## src/rtl/scan_pkt_pkg.sv

```systemverilog
// scan_pkt_pkg: shared state encoding, header and trailer field positions
package scan_pkt_pkg;
    typedef enum logic [3:0] {
        IDLE  = 4'b0001,
        HDR   = 4'b0010,
        DATA  = 4'b0100,
        TRAIL = 4'b1000
    } state_t;
    localparam int HDR_SENSOR = 0;
    localparam int HDR_SCAN_HI = 1;
    localparam int HDR_SCAN_LO = 2;
    localparam int HDR_BEATS = 3;
    localparam int ERR_OVERFLOW = 0;
    localparam int ERR_START_IGNORED = 1;
endpackage

```

## src/rtl/scan_pkt_tx_if.sv

```systemverilog
// scan_pkt_tx_if: Avalon-ST packet stream between source and sink
interface scan_pkt_tx_if #(
    parameter int DATA_WIDTH = 16
);
    logic valid;
    logic ready;
    logic sop;
    logic eop;
    logic [DATA_WIDTH-1:0] data;
    modport master (output valid, sop, eop, data, input ready);
    modport slave (input valid, sop, eop, data, output ready);
endinterface

```

## src/rtl/scan_pkt_fifo.sv

```systemverilog
// scan_pkt_fifo: synchronous sample FIFO; pushes while full are dropped
module scan_pkt_fifo #(
    parameter int WIDTH = 16,
    parameter int DEPTH = 16
) (
    input  logic clk,
    input  logic reset_n,
    input  logic push,
    input  logic [WIDTH-1:0] push_data,
    input  logic pop,
    output logic [WIDTH-1:0] pop_data,
    output logic full,
    output logic empty,
    output logic [$clog2(DEPTH):0] count
);
    localparam int AW = $clog2(DEPTH);
    logic [WIDTH-1:0] mem [DEPTH];
    logic [AW-1:0] wr_ptr, rd_ptr;
    logic do_push, do_pop;
    assign full = count == (AW + 1)'(DEPTH);
    assign empty = count == '0;
    assign do_push = push && !full;
    assign do_pop = pop && !empty;
    assign pop_data = mem[rd_ptr];
    // pointer and occupancy bookkeeping
    always_ff @(posedge clk or negedge reset_n) begin
        if (!reset_n) begin
            wr_ptr <= '0;
            rd_ptr <= '0;
            count <= '0;
        end else begin
            wr_ptr <= wr_ptr + AW'(do_push);
            rd_ptr <= rd_ptr + AW'(do_pop);
            count <= count + (AW + 1)'(do_push) - (AW + 1)'(do_pop);
        end
    end
    // storage array, no reset needed since occupancy gates every read
    always_ff @(posedge clk) begin
        if (do_push) mem[wr_ptr] <= push_data;
    end
endmodule

```

## src/rtl/scan_pkt_tx.sv

```systemverilog
// scan_pkt_tx: frames a free-running sample stream into Avalon-ST scan packets
module scan_pkt_tx
    import scan_pkt_pkg::*;
#(
    parameter int DATA_WIDTH = 16,
    parameter int SAMPLES_PER_SCAN = 64,
    parameter int FIFO_DEPTH = 16
) (
    input  logic clk,
    input  logic reset_n,
    input  logic start,
    input  logic [DATA_WIDTH-1:0] sensor_type,
    input  logic sample_valid,
    input  logic [DATA_WIDTH-1:0] sample_data,
    scan_pkt_tx_if.master data_output,
    output logic busy
);
    localparam int CW = $clog2(SAMPLES_PER_SCAN + 1);
    localparam int AW = $clog2(FIFO_DEPTH);
    state_t state, state_n;
    logic [1:0] idx, idx_n;
    logic [CW-1:0] beat, beat_n, cap_cnt;
    logic cap_en;
    logic [31:0] scan, scan_n;
    logic ovf, ovf_n, sig, sig_n;
    logic v, v_n, sop, sop_n, eop, eop_n;
    logic [DATA_WIDTH-1:0] d, d_n, fifo_data, trailer;
    logic fifo_full, fifo_empty, push, drop, pop, can_load;
    logic [AW:0] fifo_count_unused;

    assign push = sample_valid && cap_en && !fifo_full;
    assign drop = sample_valid && cap_en && fifo_full;
    assign can_load = !v || data_output.ready;
    assign pop = can_load && !fifo_empty &&
                 ((state == DATA && beat != CW'(SAMPLES_PER_SCAN)) || (state == HDR && idx == 2'(HDR_BEATS)));
    assign busy = state != IDLE;
    assign data_output.valid = v;
    assign data_output.sop = sop;
    assign data_output.eop = eop;
    assign data_output.data = d;

    scan_pkt_fifo #(.WIDTH(DATA_WIDTH), .DEPTH(FIFO_DEPTH)) u_fifo (
        .clk(clk),
        .reset_n(reset_n),
        .push(push),
        .push_data(sample_data),
        .pop(pop),
        .pop_data(fifo_data),
        .full(fifo_full),
        .empty(fifo_empty),
        .count(fifo_count_unused)
    );

    // capture window: opens after an accepted start, closes after a full scan of pushes
    always_ff @(posedge clk or negedge reset_n) begin
        if (!reset_n) begin
            cap_en <= 1'b0;
            cap_cnt <= '0;
        end else if (state == IDLE && start) begin
            cap_en <= 1'b1;
            cap_cnt <= '0;
        end else if (push) begin
            cap_cnt <= cap_cnt + CW'(1);
            if (cap_cnt == CW'(SAMPLES_PER_SCAN - 1)) cap_en <= 1'b0;
        end
    end

    // packet state and the registered output beat
    always_ff @(posedge clk or negedge reset_n) begin
        if (!reset_n) begin
            state <= IDLE;
            idx <= '0;
            beat <= '0;
            scan <= '0;
            ovf <= 1'b0;
            sig <= 1'b0;
            v <= 1'b0;
            sop <= 1'b0;
            eop <= 1'b0;
            d <= '0;
        end else begin
            state <= state_n;
            idx <= idx_n;
            beat <= beat_n;
            scan <= scan_n;
            ovf <= ovf_n;
            sig <= sig_n;
            v <= v_n;
            sop <= sop_n;
            eop <= eop_n;
            d <= d_n;
        end
    end

    // next-state and next-beat selection; the register only reloads when empty or accepted
    always_comb begin
        state_n = state;
        idx_n = idx;
        beat_n = beat;
        scan_n = scan;
        ovf_n = ovf || drop;
        sig_n = sig || (start && (state == HDR || state == DATA));
        v_n = v;
        sop_n = sop;
        eop_n = eop;
        d_n = d;
        trailer = '0;
        trailer[ERR_OVERFLOW] = ovf;
        trailer[ERR_START_IGNORED] = sig || start;
        case (state)
            IDLE: if (start) begin
                state_n = HDR;
                idx_n = 2'(HDR_SENSOR + 1);
                beat_n = '0;
                v_n = 1'b1;
                sop_n = 1'b1;
                eop_n = 1'b0;
                d_n = sensor_type;
            end
            HDR: if (can_load) begin
                sop_n = 1'b0;
                if (idx == 2'(HDR_BEATS)) begin
                    state_n = DATA;
                    v_n = pop;
                    d_n = pop ? fifo_data : d;
                    beat_n = beat + CW'(pop);
                end else begin
                    v_n = 1'b1;
                    d_n = idx == 2'(HDR_SCAN_HI) ? DATA_WIDTH'(scan[31:16]) : DATA_WIDTH'(scan[15:0]);
                    idx_n = idx + 2'd1;
                end
            end
            DATA: if (can_load) begin
                if (beat == CW'(SAMPLES_PER_SCAN)) begin
                    state_n = TRAIL;
                    v_n = 1'b1;
                    eop_n = 1'b1;
                    d_n = trailer;
                end else begin
                    v_n = pop;
                    d_n = pop ? fifo_data : d;
                    beat_n = beat + CW'(pop);
                end
            end
            TRAIL: if (can_load) begin
                state_n = IDLE;
                v_n = 1'b0;
                eop_n = 1'b0;
                scan_n = scan + 32'd1;
                ovf_n = 1'b0;
                sig_n = 1'b0;
            end
            default: state_n = IDLE;
        endcase
    end
endmodule

```

## src/flat_wrapper.sv

```systemverilog
// flat-port wrapper written by rule: the top's interface ports become plain ports
module scan_pkt_tx_flat import scan_pkt_pkg::*;
#(
    parameter int DATA_WIDTH = 16,
    parameter int SAMPLES_PER_SCAN = 64,
    parameter int FIFO_DEPTH = 16
)
  (clk, reset_n, start, sensor_type, sample_valid, sample_data, busy, data_output_valid, data_output_sop, data_output_eop, data_output_data, data_output_ready);
  scan_pkt_tx_if #(.DATA_WIDTH(DATA_WIDTH)) data_output_i ();
  input  logic clk;
  input  logic reset_n;
  input  logic start;
  input  logic [DATA_WIDTH-1:0] sensor_type;
  input  logic sample_valid;
  input  logic [DATA_WIDTH-1:0] sample_data;
  output logic busy;
  output wire logic [$bits(data_output_i.valid)-1:0] data_output_valid;
  output wire logic [$bits(data_output_i.sop)-1:0] data_output_sop;
  output wire logic [$bits(data_output_i.eop)-1:0] data_output_eop;
  output wire logic [$bits(data_output_i.data)-1:0] data_output_data;
  input wire logic [$bits(data_output_i.ready)-1:0] data_output_ready;
  assign data_output_valid = data_output_i.valid;
  assign data_output_sop = data_output_i.sop;
  assign data_output_eop = data_output_i.eop;
  assign data_output_data = data_output_i.data;
  assign data_output_i.ready = data_output_ready;
  scan_pkt_tx #(.DATA_WIDTH(DATA_WIDTH), .SAMPLES_PER_SCAN(SAMPLES_PER_SCAN), .FIFO_DEPTH(FIFO_DEPTH)) u_core (.clk(clk), .reset_n(reset_n), .start(start), .sensor_type(sensor_type), .sample_valid(sample_valid), .sample_data(sample_data), .data_output(data_output_i), .busy(busy));
endmodule
```

## config.mk

```make
export PLATFORM = ihp-sg13g2
export DESIGN_NAME = scan_pkt_tx_flat
export DESIGN_NICKNAME = d
export VERILOG_FILES = /design/src/rtl/scan_pkt_pkg.sv /design/src/rtl/scan_pkt_tx_if.sv /design/src/rtl/scan_pkt_fifo.sv /design/src/rtl/scan_pkt_tx.sv /design/src/flat_wrapper.sv
export SDC_FILE = /design/constraint.sdc
export NUM_CORES = 1
export LEC_CHECK = 0
export BUFFER_PORTS_ARGS = -buffer_cell sg13g2_buf_4
export CORE_UTILIZATION = 30
export DETAILED_ROUTE_END_ITERATION = 8
export PLACE_DENSITY_LB_ADDON = 0.05
export SLEW_MARGIN = 15
export SYNTH_ARGS = -nofsm -noshare
export SYNTH_HDL_FRONTEND = slang
export SYNTH_SLANG_ARGS = --single-unit
```

## constraint.sdc

```tcl
create_clock -name clk -period 3.19 [get_ports clk]
set_clock_uncertainty 0.15 [all_clocks]
set_input_delay 0.319 -clock clk [delete_from_list [all_inputs] [get_ports clk]]
set_output_delay 0.319 -clock clk [all_outputs]
set_load 0.02 [all_outputs]
```

==> run_results.csv <==
group,metric,value,unit
run_status,outcome,"completed",
critical_path,required,3200,ps
critical_path,critPathBufInv,2,
critical_path,worst_ep_arrival_time,2420,ps
floorplanning,dieHeight,348,um
critical_path,r2r-end,"u_core.u_fifo.mem[12][3]$_DFFE_PP_",
synth,yosysTopAreaCell,"dfrbpq_1",
cts,clk_pin_slew,30,ps
finish,multi_input_area,0.0113,mm^2
sta,rsz0062_at_grt,"no",
grt,track_usage,6.51,%
min_path,hold_start,"sample_data[15]",
finish,nets,1623,
cts,cts_resized,0,
synth,syn_area,0.0293,mm^2
synth,ys_ff_latch,343,
sta,hold_violations,0,
detailed_routing,dr.pass1.iters,4,
power_and_ir_drop,p_per_area,480,mW/mm^2
power_and_ir_drop,leakagePower,4110,nW
floorplanning,die_width,348,um
synth,synth_compound_area_share,4.10,%
sta,period_share,75.6,%
power_and_ir_drop,peakVddDrop,6.11,mV
detailed_routing,postRouteAntennaNets,0,
sta,hold_ws,85.3,ps
synth,yosysUniqueCellTypes,33,
floorplanning,nWellTaps,0,
critical_path,slowest_stage,"nand3_1",
grt,grt_pass1_vias,10700,
grt,grtUsagemetal2,15.2,%
floorplanning,rows,82,
min_path,min_path_cells,2,
critical_path,critPathLaunchType,"register",
cts,postCtsHoldBufs,0,
grt,metal4_usage,0,%
finish,ff_latch_area,0.0168,mm^2
detailed_routing,routedWlPerCell,37.7,um
job,max-cap-violations,0,
cts,cts_tree,"done",
min_path,min_path_type,"in -> reg",
floorplanning,dieArea,0.121,mm^2
sta,timing.setup.tns,0,ps
cts,htreeDepth,3,
grt,use_metal3,11.2,%
synth,syn_inst,1221,
placement,dp_hpwl,44.5,mm
synth,yosys_most_used_dff,"dfrbpq_1",
synth,synth_comb_area_leader,"multiplexers",
sta,min_period,2410,ps
sta,drv_fanout,0,
finish,final_util,35.7,%
synth,synthSimpleGateAreaFrac,6.33,%
finish,final_cell_area,0.0345,mm^2
synth,ys_seq_area_share,57.3,%
critical_path,rrSetupSlack,780,ps
sta,setup_viol,0,
critical_path,path_max_fanout,8,
finish,antenna_cells,0,
placement,post-place-ws,583,ps
detailed_routing,vias,9650,
placement,postPlaceCellArea,0.0319,mm^2
synth,synthTopCellsByCount,"343 x dfrbpq_1, 273 x mux2_1, 88 x buf_1, 73 x nand2_1, 65 x mux4_1",
floorplanning,start_util,30.3,%
cts,cts_sinks,343,
grt,grt_pass1_wl,87.3,mm
placement,dp_cells,1532,
power_and_ir_drop,p_total,16.6,mW
min_path,holdPathEnd,"u_core.u_fifo.mem[0][15]$_DFFE_PP_",
critical_path,crit_path_end_kind,"register",
finish,fin_cells,1590,
finish,syn2layout_area_growth,17.6,%
detailed_routing,via_per_inst,6.07,
sta,fmax,414,MHz
synth,synth_warnings,1,
critical_path,cp_slowest_stage_delay,530,ps
critical_path,path_cells,"nor4_2, a21oi_1, inv_1, nor3_1, nand3_1, buf_2, mux2_1",
critical_path,critPathKind,"reg -> reg",
sta,worst_pin_slew,764,ps
synth,synthMuxAreaShare,25.3,%
synth,ys_top_cells_by_area,"dfrbpq_1 57%, mux2_1 17%, mux4_1 8.4%",
detailed_routing,wl_metal4,382,um
synth,yosysMostFrequentCell,"dfrbpq_1",
sta,maxSlewViolCount,0,
detailed_routing,drt-initial-drc-count,304,
detailed_routing,wl_metal2,30.9,mm
detailed_routing,totalWireLength,59.9,mm
cts,max-clock-path-buffers,3,
cts,insertion_delay,280,ps
cts,cts_buffers,52,
cts,postCtsSetupRepairBufs,0,
grt,top_usage_layer,"Metal2",
placement,portBuffers,56,
floorplanning,core-area,0.0967,mm^2
synth,netlist.area_leader.share,57.3,%
detailed_routing,metal3_length,28.6,mm
critical_path,crit_family,"simple AND/OR/NAND/NOR gates",
placement,place_congestion,0.450,
grt,overflow,0,
cts,cts-root-buf,"buf_16",
synth,syn_avg_cell_area,24.0,um^2
floorplanning,floorplan.io_pins,57,
grt,grt_max_degree,9,
grt,antenna_found_initial,0,
critical_path,worst_r2r_path_depth,7,
synth,synth-xor-area-share,2.87,%
finish,drive_gt1_share,8.36,%
sta,slew_headroom,69.5,%
detailed_routing,drcViolationCount,0,
finish,n_fill_cell,5939,
sta,setup_ws,777,ps
critical_path,reg2reg_from,"u_core.u_fifo.count[0]$_DFF_PN0_",
[worst max-delay path by stage]
stage / cells past startpoint / slack [ps] / to / from
finish: 7 / 780 / u_core.u_fifo.mem[12][3]$_DFFE_PP_ / u_core.u_fifo.count[0]$_DFF_PN0_
global route: 7 / 530 / u_core.u_fifo.mem[12][3]$_DFFE_PP_ / u_core.u_fifo.count[0]$_DFF_PN0_
CTS: 7 / 700 / u_core.u_fifo.mem[12][14]$_DFFE_PP_ / u_core.u_fifo.count[0]$_DFF_PN0_
detailed placement: 7 / 580 / u_core.u_fifo.mem[13][0]$_DFFE_PP_ / sample_valid
global placement: 7 / 560 / u_core.u_fifo.mem[13][0]$_DFFE_PP_ / sample_valid
floorplan: 8 / 1580 / u_core.u_fifo.mem[7][10]$_DFFE_PP_ / sample_valid
[kinds of logic (layout without fill, tap and decap cells)]
logic type,count (synthesis),in the layout
mux,338,338
buf+inv,146,260
flops,343,343
simple gates,211,211
xor+xnor,58,58
other cells,1,256
compound gates,124,124
[per-layer routing]
layer	up-vias	share of wire, %
Metal5	-	0
Metal4	0	0.64
Metal3	44	48
Metal2	4416	52
Metal1	5190	-
[power breakdown]
| part | internal [mW] | total, mW | switching (mW) |
|---|---|---|---|
| Clock | 2.60 | 3.95 | 1.35 |
| Sequential | 7.91 | 8.53 | 0.626 |
| Combinational | 2.32 | 4.07 | 1.75 |
[state kept, by name, summed over array words and instances, names as in the netlist, 2 cells and up]
signal	cells
u_core.scan	32
u_core.u_fifo.rd_ptr	4
u_core.u_fifo.mem	256
u_core.beat	7
u_core.u_fifo.wr_ptr	4
u_core.cap_cnt	7
u_core.u_fifo.count	5
u_core.idx	2
u_core.data_output.data	16
u_core.state	4
[layout make-up]
class | count | area share [%]
Clock inverter | 1 | 0.0158
Timing Repair Buffer | 189 | 5.31
Sequential cell | 343 | 48.7
Inverter | 13 | 0.205
Clock buffer | 57 | 7.50
Tie cell | 256 | 5.39
Multi-Input combinational cell | 731 | 32.9
[worst register-to-register path, stage delays in order (launching register included)]
cell	delay, ps
dfrbpq_1	260
nor4_2	100
a21oi_1	370
inv_1	240
nor3_1	230
nand3_1	530
buf_2	260
mux2_1	160
[cells in the final DEF, fill, tap and decap left out, drive strengths merged]
cell / instances
a21o: 2
a21oi: 39
a221oi: 1
a22oi: 37
and2: 7
and3: 7
and4: 3
buf: 246
dfrbpq: 343
inv: 14
mux2: 273
mux4: 65
nand2: 73
nand2b: 22
nand3: 28
nand3b: 2
nand4: 15
nor2: 28
nor2b: 7
nor3: 9
nor4: 6
o21ai: 45
or2: 4
tiehi: 256
xnor2: 44
xor2: 14
Power figures use the tool's default switching activity.
